`src/rtl/riscv_pkg.sv`:
```
// Shared RV32 definitions: divider op encodings, XLEN and divider FSM states.
package riscv_pkg;

  localparam int XLEN = 32;

  localparam logic [1:0] DIV_OP_DIV  = 2'b00;
  localparam logic [1:0] DIV_OP_DIVU = 2'b01;
  localparam logic [1:0] DIV_OP_REM  = 2'b10;
  localparam logic [1:0] DIV_OP_REMU = 2'b11;

  typedef enum logic [1:0] {
    S_IDLE = 2'd0,
    S_CALC = 2'd1,
    S_FIX  = 2'd2,
    S_DONE = 2'd3
  } div_state_t;

endpackage

```
`src/rtl/div_step.sv`:
```
// One radix-2 restoring division iteration (combinational).
module div_step #(
  parameter int XLEN = 32
) (
  input  logic [XLEN-1:0] r,
  input  logic [XLEN-1:0] q,
  input  logic [XLEN-1:0] divisor,
  output logic [XLEN-1:0] r_next,
  output logic [XLEN-1:0] q_next
);

  logic [XLEN:0] r_shift;
  logic [XLEN:0] diff;

  // Shifted partial remainder kept XLEN+1 wide so divisors above 2^(XLEN-1)
  // cannot lose the top bit; diff[XLEN] is the borrow.
  always_comb begin
    r_shift = {r, q[XLEN-1]};
    diff    = r_shift - {1'b0, divisor};
    if (!diff[XLEN]) begin
      r_next = diff[XLEN-1:0];
      q_next = {q[XLEN-2:0], 1'b1};
    end else begin
      r_next = r_shift[XLEN-1:0];
      q_next = {q[XLEN-2:0], 1'b0};
    end
  end

endmodule

```
`src/rtl/div_unit.sv`:
```
// Iterative RV32M DIV/DIVU/REM/REMU unit, one quotient bit per clock.
module div_unit
  import riscv_pkg::*;
#(
  parameter int XLEN  = riscv_pkg::XLEN,
  parameter int CNT_W = 5
) (
  input  logic            clk,
  input  logic            rst,
  input  logic            flush,
  input  logic            in_valid,
  output logic            in_ready,
  input  logic [1:0]      op,
  input  logic [XLEN-1:0] rs1_val,
  input  logic [XLEN-1:0] rs2_val,
  input  logic [4:0]      rd_in,
  output logic            out_valid,
  input  logic            out_ready,
  output logic [XLEN-1:0] result,
  output logic [4:0]      rd_out,
  output logic            busy
);

  localparam logic [XLEN-1:0] MIN_INT = {1'b1, {(XLEN-1){1'b0}}};

  div_state_t       state;
  logic [CNT_W-1:0] cnt;
  logic [XLEN-1:0]  rem_q;
  logic [XLEN-1:0]  quo_q;
  logic [XLEN-1:0]  dvs_q;
  logic [1:0]       op_q;
  logic [4:0]       rd_q;
  logic             neg_quo;
  logic             neg_rem;

  logic            is_signed;
  logic [XLEN-1:0] a_abs;
  logic [XLEN-1:0] b_abs;
  logic [XLEN-1:0] rem_step;
  logic [XLEN-1:0] quo_step;

  always_comb begin
    is_signed = !op[0];
    a_abs = (is_signed && rs1_val[XLEN-1]) ? -rs1_val : rs1_val;
    b_abs = (is_signed && rs2_val[XLEN-1]) ? -rs2_val : rs2_val;
  end

  div_step #(.XLEN(XLEN)) u_step (
    .r       (rem_q),
    .q       (quo_q),
    .divisor (dvs_q),
    .r_next  (rem_step),
    .q_next  (quo_step)
  );

  always_ff @(posedge clk) begin
    if (rst) begin
      state     <= S_IDLE;
      cnt       <= '0;
      rem_q     <= '0;
      quo_q     <= '0;
      dvs_q     <= '0;
      op_q      <= '0;
      rd_q      <= '0;
      neg_quo   <= 1'b0;
      neg_rem   <= 1'b0;
      result    <= '0;
      rd_out    <= '0;
      out_valid <= 1'b0;
      in_ready  <= 1'b1;
      busy      <= 1'b0;
    end else if (flush) begin
      state     <= S_IDLE;
      out_valid <= 1'b0;
      in_ready  <= 1'b1;
      busy      <= 1'b0;
    end else begin
      case (state)
        S_IDLE: begin
          if (in_valid) begin
            op_q     <= op;
            rd_q     <= rd_in;
            neg_quo  <= is_signed && (rs1_val[XLEN-1] ^ rs2_val[XLEN-1]);
            neg_rem  <= is_signed && rs1_val[XLEN-1];
            in_ready <= 1'b0;
            busy     <= 1'b1;
            if (rs2_val == '0) begin
              result    <= op[1] ? rs1_val : '1;
              rd_out    <= rd_in;
              out_valid <= 1'b1;
              state     <= S_DONE;
            end else if (is_signed && rs1_val == MIN_INT && rs2_val == '1) begin
              result    <= op[1] ? '0 : MIN_INT;
              rd_out    <= rd_in;
              out_valid <= 1'b1;
              state     <= S_DONE;
            end else begin
              quo_q <= a_abs;
              rem_q <= '0;
              dvs_q <= b_abs;
              cnt   <= CNT_W'(XLEN-1);
              state <= S_CALC;
            end
          end
        end
        S_CALC: begin
          rem_q <= rem_step;
          quo_q <= quo_step;
          cnt   <= cnt - 1'b1;
          if (cnt == '0) state <= S_FIX;
        end
        S_FIX: begin
          if (op_q[1]) result <= neg_rem ? -rem_q : rem_q;
          else         result <= neg_quo ? -quo_q : quo_q;
          rd_out    <= rd_q;
          out_valid <= 1'b1;
          state     <= S_DONE;
        end
        S_DONE: begin
          if (out_ready) begin
            out_valid <= 1'b0;
            in_ready  <= 1'b1;
            busy      <= 1'b0;
            state     <= S_IDLE;
          end
        end
        default: state <= S_IDLE;
      endcase
    end
  end

endmodule

```
`config.mk`:
```
export PLATFORM = ihp-sg13g2
export DESIGN_NAME = div_unit
export DESIGN_NICKNAME = d
export VERILOG_FILES = /design/src/rtl/riscv_pkg.sv /design/src/rtl/div_step.sv /design/src/rtl/div_unit.sv
export SDC_FILE = /design/constraint.sdc
export NUM_CORES = 1
export LEC_CHECK = 0
export ABC_AREA = 1
export BUFFER_PORTS_ARGS = -buffer_cell sg13g2_buf_2
export CORE_AREA = 20 20 287 290
export CTS_CLUSTER_DIAMETER = 40
export DETAILED_ROUTE_END_ITERATION = 12
export DIE_AREA = 0 0 307 310
export PLACE_DENSITY = 0.54
export SYNTH_ARGS = -nofsm -noshare
export SYNTH_HDL_FRONTEND = slang
export SYNTH_SLANG_ARGS = --single-unit
```
`constraint.sdc`:
```
create_clock -name clk -period 4.8 [get_ports clk]
set_input_delay 1.2 -clock clk [delete_from_list [all_inputs] [get_ports clk]]
set_output_delay 1.2 -clock clk [all_outputs]
set_load 0.01 [all_outputs]
```
[Yosys cells after proc, flatten, opt, wreduce, memory -nomap -nowiden]
Cells that the tools add are included.
Word-level totals
  register bits: 152
  input bits: 76
  output and inout bits: 40
  logic and storage cells: 101
Operators by class
  add/subtract/negate cells: 6
  equal/unequal tests: 11
  muxes and demuxes: 45
  bitwise gates (word level): 4
  reduce and logical (&&, ||, !) cells: 21
Operators with widths (number)
  2-to-1 mux 32 bit: 17
  case mux 32 bit (2 select lines): 3
  negation 32 bit: 4
  equality test 32 bit (second input constant): 2
  subtractor 33 x 32 -> 33 bit: 1
  logical NOT 32 bit: 1
  2-to-1 mux 5 bit: 6
  case mux 5 bit (2 select lines): 2
  2-to-1 mux 2 bit: 5
  inequality test 2 bit (second input constant): 5
  AND reduction 5 bit: 2
  AND reduction 3 bit: 3
  2-to-1 mux 1 bit: 8
  case mux 2 bit (4 select lines): 1
  AND reduction 4 bit: 2
  nonzero test 2 bit: 3
  logical AND 1 bit: 5
  logical NOT 5 bit: 1
  subtractor 5 x 1 -> 5 bit (second input constant): 1
  equality test 2 bit (second input constant): 2
  case mux 1 bit (2 select lines): 2
  inequality test 3 bit (second input constant): 1
  NOT 1 bit: 3
  case mux 1 bit (3 select lines): 1
  6 further kinds: 6

[Logic depth before layout (Yosys ltp)]
Gate-level depths: netlist (run 1).
  word-level depth: 7
  gate-level depth with buffers: 42
  depth with buffers taken out: 40

[Hierarchy]
From an unflattened synthesis (run 1), not the netlist that was laid out.
Unflattened totals
  cell total of the unflattened synthesis: 1964
  area, all modules: 23901.6 um^2
By module, submodules not included
  div_unit: times used 1, cells an instance 1581, area an instance 20367.6 um^2, seq. area each 7397.3 um^2
  div_step: times used 1, cells an instance 383, area an instance 3534.0 um^2, seq. area each 0.0 um^2

[Least setup slack after synthesis (run 1)]
Ideal clock, no wire load.
  path type: input -> register
  start: in rs1_val[1]
  end: reg cnt[2]
  library setup time: 0.129 ns
  data arrival time: 4.194 ns
  required time: 4.671 ns
  slack: 0.478 ns
  stages on the path: 42
  buffers on the path: 2
  cell sequence: nor2_2 nand3_1 nor2_2 inv_2 nor3_2 nand3b_1 nor2_2 inv_2 nor3_2 nand2_2 nor2_2 inv_2 nor2_2 inv_2 nor3_2 nand2_2 nor2_2 inv_2 (+6 left out) nor4_2 nand2_2 nor3_2 inv_2 nor2_2 inv_2 nor2_2 inv_2 nor3_2 nand4_1 nand2_1 nand2_2 nand2_2 buf_8 inv_8 buf_16 o21ai_1 a21oi_1
RTL lines
  from (decl): RTL line div_unit.sv:14  | input logic [XLEN-1:0] rs1_val,
  to (signal assigned): RTL line div_unit.sv:101  | cnt <= CNT_W'(XLEN-1);
  to (signal assigned): RTL line div_unit.sv:109  | cnt <= cnt - 1'b1;
  to (decl): RTL line div_unit.sv:27  | logic [CNT_W-1:0] cnt;

[Worst setup path in the final report (run 1)]
  start: in rs1_val[1]
  end: reg quo_q[17]
On the way
  longest elaborated chain between the ends: 6
  elaborated cells between the ends (all ways): 11
  classes of those cells: add/sub: 1; eq/ne: 2; mux: 5; reduce/logical: 3
Ends and longest elaborated chain
  negation 32 bit: RTL line div_unit.sv:44  | a_abs = (is_signed && rs1_val[XLEN-1]) ? -rs1_val : rs1_val;
  2-to-1 mux 32 bit: RTL line div_unit.sv:44
  2-to-1 mux 32 bit: RTL line div_unit.sv:92  | end else if (is_signed && rs1_val == MIN_INT && rs2_val == '1) begin
  2-to-1 mux 32 bit: RTL line div_unit.sv:87  | if (rs2_val == '0) begin
  2-to-1 mux 32 bit: RTL line div_unit.sv:80  | if (in_valid) begin
  case mux 32 bit (2 select lines): RTL line div_unit.sv:78  | case (state)
  to (signal assigned): RTL line div_unit.sv:98  | quo_q <= a_abs;
  to (signal assigned): RTL line div_unit.sv:108  | quo_q <= quo_step;
  to (decl): RTL line div_unit.sv:29  | logic [XLEN-1:0] quo_q;
Parallel ways exist; a longest one is shown, timed or not. The select of a mux whose other input is x is not followed.
A chain may end at the register's enable or synchronous reset.

==> impl_results.md, run 1 <==
* Predominant post-synthesis flop cell: dfrbpq_1
* Pins Over Slew Limit at 0
* Reg clk slew, reported paths at 0.03 ns
* Max_cap viols at 0
* Total core area at 70500 µm²
* Post-Route Setup TNS at 0 ns
* Maximum VDD drop at 6830 µV
* Initial antenna violation count at 0
* DRC at 0
* H-tree Lvls at 5
* FF+latch area at 7400 µm²
* I/O Buffers at 115
* Tapcell count at 0
* Tot Pwr at 0.00370 W
* Worst setup path class: input pin to register
* Top cell type's share of synthesized area at 33.9%
* CP max stage cell: nor4_2
* GPL Wtd Cong at 0.494
* Critical Path Max Stage Delay at 0.20 ns
* Starting density of the core at 30.9%
* Slew headroom at 76.9%
* Total die area at 95200 µm²
* Critical path data required time at 5.06 ns
* I/O pin total at 116
* Fmax at 223 MHz
* Synth top area cells: dfrbpq_1, a21oi_1, o21ai_1
* GRT Metal2 Usage at 17.9%
* Total number of vias at 12.2k
* Metal3 global-route usage at 12.4%
* HPWL after DPL at 44700 µm
* Clock Tree Buf Depth at 3
* Drt wl/cell at 26.2 µm
* Post-Synthesis Cells at 1694
* Crit-path max FO at 7
* Final setup viols at 0
* Number of max-fanout violations in the final report at 1
* Startpoint Class: input pin
* FP Rows at 70
* Die W at 307 µm
* Routed Antenna Nets at 0
* GRT Total Usage at 7.45%
* Multi-input logic area at 11600 µm²
* Slew @ Worst Pin at 0.580 ns
* Chip height at 310 µm
* Grt Metal4 use at 0.0133%
* Antenna Cells at 0
* Top-count cell post-synth: a21oi_1
* Hold Violations, Final at 0
* Fin crit period at 4.48 ns
* Nature of the critical path endpoint: register
* Mapped cell area at 21800 µm²
* Top Usage Layer GRT: Metal2
* Mean Syn Cell Area at 12.9 µm²
* Clk root buf: buf_8
* Fin crit share at 93.4%
* Register area share after synthesis at 33.9%
* Final #Nets at 2150
* Setup Skew at 0.00826 ns
* Layout area overhead at 15.3%
* HP Class: register to register
* Share of post-route cells with drive strength above 1 at 13.2%
* Yosys warns at 1
* Vias per cell at 5.86
* Num CTS Buffers at 49
* Vias in the first global route at 12.1k
* Fillers at 4782
* Synth cell count leaders: a21oi_1, nand2_1, o21ai_1
* Worst skew pair latency at 0.38 ns
* Worst path arrival time at 4.74 ns
* CTS tree: built
* Largest net degree at the start of global routing at 17
* Flops & latches, synth at 151
* Outcome: complete, but fails checks
* Netlist cell types at 35
* Failing checks: fanout limit
* GRT Residual Overflow at 0
* Final core occ at 35.7%
* Clk sinks at 151
* Pleak at 2910 nW
* PwrDens at 147 nW/µm²
* Iter 0 DRT Violations at 579
* Cell taking the most area after synthesis: dfrbpq_1
* First-pass GRT wire length at 82900 µm
* Routed WL at 54600 µm
* Drt pass-1 iters at 5
-- per-layer routing --
metal | vias to the layer above | routed length [µm]
Metal1 | 6454 | -
Metal2 | 5510 | 28300
Metal3 | 237 | 24800
Metal4 | 0 | 1420
Metal5 | - | 0
-- final timing paths --
path / start / to / slack, ns / depth (start not counted)
setup / recovery: rs1_val[1] / quo_q[17] / 0.32 / 43
hold / removal: result[14] / result[14] / 0.29 / 2
setup reg to reg: quo_q[31] / rem_q[12] / 0.90 / 40
hold reg to reg: result[14] / result[14] / 0.29 / 2
-- where the power goes --
| part | internal, W | switching, W |
|---|---|---|
| Combinational | 0.000151 | 0.000264 |
| Sequential | 0.00178 | 0.0000413 |
| Clock | 0.000994 | 0.000467 |
| Total | 0.00292 | 0.000773 |
-- worst max-delay path: cells and delay by family --
kind	cells	cell delay (ns)
AOI/OAI and AO/OA	2	0.17
buffers and inverters	15	0.82
and+or+nand+nor	26	2.56
-- per-stage QoR --
stage,area [µm²],hold WS (ns),setup slack (ns),instances
floorplan,22900,0.277,0.478,1844
global placement,23500,0.281,-0.0724,2014
detailed placement,23500,0.283,-0.182,2014
CTS,25000,0.293,0.223,2072
global route,25100,0.308,-0.00368,2081
finish,25100,0.287,0.316,2081
-- layout make-up --
type                    count  share of cell area, %
clock buffers              49                   5.98
multi-input cells        1243                   46.0
tie cells                 151                   4.36
clock inverters             9                  0.195
flip-flops and latches    151                   29.4
repair buffers            296                   9.74
inverters                 182                   4.33
-- flip-flops by register name, indices dropped and copies added (netlist names) --
name       flops
out_valid      1
op_q           1
neg_rem        1
busy           1
in_ready       1
quo_q         32
cnt            5
state          2
rd_out         5
neg_quo        1
rem_q         32
dvs_q         32
rd_q           5
result        32
-- cell usage in the layout (no fill, tap or decap), drive strengths merged, types with 11 or more instances in the layout --
| master | count |
|---|---|
| nand3 | 122 |
| nor3 | 61 |
| nand3b | 33 |
| nor2b | 11 |
| nand2b | 37 |
| tiehi | 151 |
| buf | 345 |
| xnor2 | 44 |
| a21oi | 269 |
| inv | 191 |
| a22oi | 52 |
| nand2 | 213 |
| nor2 | 153 |
| o21ai | 194 |
| xor2 | 16 |
| dfrbpq | 151 |
-- logic make-up (layout without fill, tap and decap cells) --
| family | after synthesis | after routing | share of synthesized area (%) |
|---|---|---|---|
| AO/OA/AOI/OAI | 522 | 522 | 22.4 |
| buffers and inverters | 299 | 536 | 13.1 |
| AND/OR/NAND/NOR | 661 | 661 | 26.5 |
| XOR/XNOR | 60 | 60 | 4.00 |
| other | 1 | 151 | 0.0333 |
| flip-flops | 151 | 151 | 33.9 |
-- what timing repair did --
action / in CTS / in global routing
hold buffers: 0 / 0
resized for setup: 0 / 10
endpoints found under the setup margin: 0 / 136
setup buffers: 0 / 9
No activity file was read; power rests on OpenSTA's default activity.
==> inputs of run 2 (changes only) <==
CELL_PAD_IN_SITES_DETAIL_PLACEMENT = 1   (was not set)
CELL_PAD_IN_SITES_GLOBAL_PLACEMENT = 1   (was not set)
PLACE_DENSITY = 0.65   (was 0.54)
==> impl_results.md, run 2 (synthesized netlist as in run 1, its figures left out) <==
* Origin of the worst min-delay path: out_valid
* Commonest non-fill, non-tap cell in the layout: a21oi_1
* Worst skew pair latency at 0.39 ns
* Die W at 307 µm
* GRT Total Usage at 7.92%
* I/O Buffers at 115
* Most frequent cells in the layout: a21oi_1, nand2_1, o21ai_1
* Startpoint Class: input pin
* Routed Antenna Nets at 0
* Tapcell count at 0
* Worst Hold Slack at 0.292 ns
* Clk root buf: buf_8
* Drt pass-1 iters at 5
* Final setup viols at 0
* Reg clk slew, reported paths at 0.03 ns
* Final Non-Filler Cells at 2085
* CTS tree: built
* Routed WL at 58400 µm
* Slew @ Worst Pin at 0.541 ns
* Crit path launch: rs1_val[0]
* Critical path data required time at 5.04 ns
* Vias per cell at 5.85
* GRT Residual Overflow at 0
* Largest net degree at the start of global routing at 17
* Fin crit share at 94.1%
* Iter 0 DRT Violations at 471
* Slew headroom at 78.4%
* DP Worst Slack at -0.213 ns
* DRC at 0
* I/O pin total at 116
* FF+latch area at 7400 µm²
* GPL Wtd Cong at 0.503
* Fmax at 222 MHz
* R2R Setup Slk at 0.82 ns
* Routed wl Metal4 at 943 µm
* Final WS setup at 0.285 ns
* Maximum VDD drop at 7940 µV
* Fillers at 5395
* Chip height at 310 µm
* Clock Tree Buf Depth at 3
* Tot Pwr at 0.00373 W
* Vias in the first global route at 12.7k
* Number of cells on the worst hold path at 2
* Initial antenna violation count at 0
* Drt wl/cell at 28.0 µm
* Worst Hold Path EP: out_valid
* Pleak at 2720 nW
* Post-Route Setup TNS at 0 ns
* Total number of vias at 12.2k
* Pins Over Slew Limit at 0
* Starting density of the core at 30.9%
* Worst r2r src: rem_q[0]
* Num CTS Buffers at 49
* Crit-path max FO at 7
* HP Class: register to register
* Worst setup path class: input pin to register
* PwrDens at 148 nW/µm²
* Outcome: complete, but fails checks
* H-tree Lvls at 5
* Antenna Cells at 0
* Number of max-fanout violations in the final report at 1
* Highest Signal Layer: Metal5
* # placed instances at 2008
* Failing checks: fanout limit
* Critical Path Max Stage Delay at 0.22 ns
* Max_cap viols at 0
* # hold bufs at CTS at 0
* Layout area overhead at 15.7%
* Fin crit period at 4.51 ns
* Final #Nets at 2154
* Routed Metal2 length at 30800 µm
* Hold Violations, Final at 0
* Setup Skew at 0.00833 ns
* Total core area at 70500 µm²
* DR WL Metal3 at 26700 µm
* First-pass GRT wire length at 88500 µm
* CP max stage cell: nor4_2
* Nature of the critical path endpoint: register
* Share of post-route cells with drive strength above 1 at 13.6%
* Clk sinks at 151
* Worst path arrival time at 4.75 ns
* Total die area at 95200 µm²
* R2R cell count at 40
* HPWL after DPL at 47800 µm
* FP Rows at 70
* Multi-input logic area at 11600 µm²
* R2R Path End: rem_q[7]
run 2: cell type report:
cell class / instances / share of cell area, %
flip-flops and latches: 151 / 29.3
multi-input cells: 1243 / 45.8
clock inverters: 9 / 0.194
inverters: 182 / 4.33
tie cells: 151 / 4.35
clock buffers: 49 / 5.96
repair buffers: 300 / 10.0
run 2: per-stage QoR:
step	instance area, µm²	util [%]
after floorplan	22900	-
after global placement	23400	33.2
after detailed placement	23400	33.2
after CTS	25000	35.4
after global routing	25200	35.8
final	25200	35.8
run 2: how the worst max path moves through the flow:
stage                     end  slack [ns]  cells past startpoint
finish                 cnt[1]        0.29                     41
global route         quo_q[6]       -0.05                     43
CTS                  rem_q[7]        0.18                     37
detailed placement   rem_q[7]       -0.21                     37
global placement    result[7]       -0.04                     42
floorplan              cnt[2]        0.48                     42
run 2: what timing repair did:
item,in CTS,in global routing
resized for setup,0,18
setup buffers,0,19
setup endpoints to repair,0,137
hold endpoints to repair,0,0
run 2: worst max-delay path: cells and delay by family:
kind | cells | cell delay, ns
simple gates | 26 | 2.62
buf+inv | 13 | 0.71
compound gates | 2 | 0.20
run 2: layer usage:
layer	vias to the layer above	GRT usage, %
Metal1	6448	-
Metal2	5608	18.9
Metal3	136	13.3
Metal4	4	0.0221
Metal5	-	0
run 2: power breakdown:
part / internal, W / switching (W)
Combinational: 0.000153 / 0.000269
Sequential: 0.00178 / 0.0000422
Clock: 0.000995 / 0.000488
==> inputs of run 3 (changes only) <==
CORE_AREA = 18 18 285 288   (was 20 20 287 290)
CTS_BUF_LIST = sg13g2_buf_8   (was not set)
DIE_AREA = 0 0 303 306   (was 0 0 307 310)
==> impl_results.md, run 3 (synthesized netlist as in run 1, its figures left out) <==
* Fin crit share at 106%
* Crit-path max FO at 3
* # hold bufs at CTS at 0
* Drt pass-1 iters at 4
* Starting density of the core at 30.5%
* Chip height at 306 µm
* Outcome: complete, but fails checks
* Initial antenna violation count at 0
* Worst path arrival time at 5.29 ns
* I/O pin total at 116
* GRT Total Usage at 7.63%
* Flop pwr share at 52.5%
* Commonest non-fill, non-tap cell in the layout: a21oi_1
* Clk sinks at 151
* Nature of the critical path endpoint: register
* Final WS setup at -0.300 ns
* Worst setup path class: input pin to register
* Max_cap viols at 0
* Routed Antenna Nets at 0
* DR WL Metal3 at 27300 µm
* Worst Hold Slack at 0.290 ns
* Startpoint Class: input pin
* Drt wl/cell at 26.8 µm
* GPL Wtd Cong at 0.507
* Post-Route Setup TNS at -1.03 ns
* Critical Path Max Stage Delay at 0.16 ns
* Number of max-fanout violations in the final report at 1
* Clock power share at 34.3%
* CP max stage cell: nor3_2
* Clk root buf: buf_8
* Combinational group share of total power at 13.2%
* Clock Tree Buf Depth at 3
* PwrDens at 132 nW/µm²
* Fin crit period at 5.10 ns
* Routed WL at 57600 µm
* HP Class: register to register
* Antenna Cells at 0
* Total number of vias at 12.5k
* I/O Buffers at 115
* Iter 0 DRT Violations at 497
* GRT Residual Overflow at 0
* Largest net degree at the start of global routing at 17
* CTS tree: built
* Failing checks: fanout limit, setup timing
* Total die area at 92700 µm²
* RSZ-0062 raised after global routing: true
* Vias per cell at 5.79
* Cell Int Power at 0.00271 W
* Share of post-route cells with drive strength above 1 at 15.2%
* R2R Setup Slk at 0.79 ns
* Pleak at 2740 nW
* # placed instances at 2003
* Family with the most delay on the worst path: buffers and inverters
* Most common cell on crit path: buf_1
* Final core occ at 36.6%
* Slew @ Worst Pin at 0.525 ns
* DRC at 0
* Total core area at 71500 µm²
* Final #Nets at 2223
* Critical path data required time at 4.99 ns
* Most frequent cells in the layout: a21oi_1, buf_1, nand2_1
* Final setup viols at 39
* First-pass GRT wire length at 84000 µm
* Routed Metal2 length at 29200 µm
* HPWL after DPL at 44600 µm
* DP Worst Slack at -0.215 ns
* Maximum VDD drop at 3480 µV
* Num CTS Buffers at 49
* Die W at 303 µm
* Slew headroom at 79.1%
* H-tree Lvls at 5
* Worst path buffer plus inverter count at 31
* FP Rows at 71
* Layout area overhead at 20.1%
* Setup Skew at 0.00737 ns
* Hold Violations, Final at 0
* Reg clk slew, reported paths at 0.03 ns
* Fmax at 196 MHz
* Pins Over Slew Limit at 0
* Final Non-Filler Cells at 2154
* Routed wl Metal4 at 1150 µm
* NetSw at 0.000750 W
* Worst skew pair latency at 0.32 ns
* Tapcell count at 0
* Vias in the first global route at 12.8k
* Sw frac at 21.7%
run 3: path summary, 6_finish.rpt:
path,start,endpoint,cells past startpoint
setup / recovery,rs1_val[0],quo_q[22],50
hold / removal,busy,busy,2
setup reg to reg,quo_q[1],result[31],40
hold reg to reg,busy,busy,2
run 3: layout make-up:
type,count,area (µm²)
Multi-Input combinational cell,1243,11700
Inverter,182,1090
Sequential cell,151,7400
Clock buffer,49,1160
Tie cell,151,1100
Clock inverter,9,49.0
Fill cell,5423,45300
Timing Repair Buffer,369,3720
run 3: worst min-delay path: cells and delay by family (launching register included):
family | cells | cell delay, ns
compound gates | 1 | 0.05
flops | 1 | 0.17
buf+inv | 1 | 0.03
run 3: power by group through the flow:
stage	Combinational, W	Clock [W]	Sequential (W)
after global placement	0.000404	0	0.00183
after floorplan	0.000302	0	0.00182
final	0.000457	0.00119	0.00182
after detailed placement	0.000415	0	0.00183
after global routing	0.000510	0.00127	0.00182
after CTS	0.000418	0.00120	0.00182
run 3: layer usage:
layer,GRT usage [%],share of wire (%)
Metal5,0,0
Metal4,0,2.0
Metal3,13.6,47
Metal2,17.3,51
run 3: timing repair:
action,in CTS,in global routing
setup buffers,0,97
gates resized for setup,0,96
endpoints found under the setup margin,0,139
run 3: through the flow:
step                      power [W]  instance area [µm²]
after global placement      0.00224                23500
after floorplan             0.00212                22900
after CTS                   0.00344                24700
final                       0.00346                26200
after global routing        0.00360                26200
after detailed placement    0.00225                23500
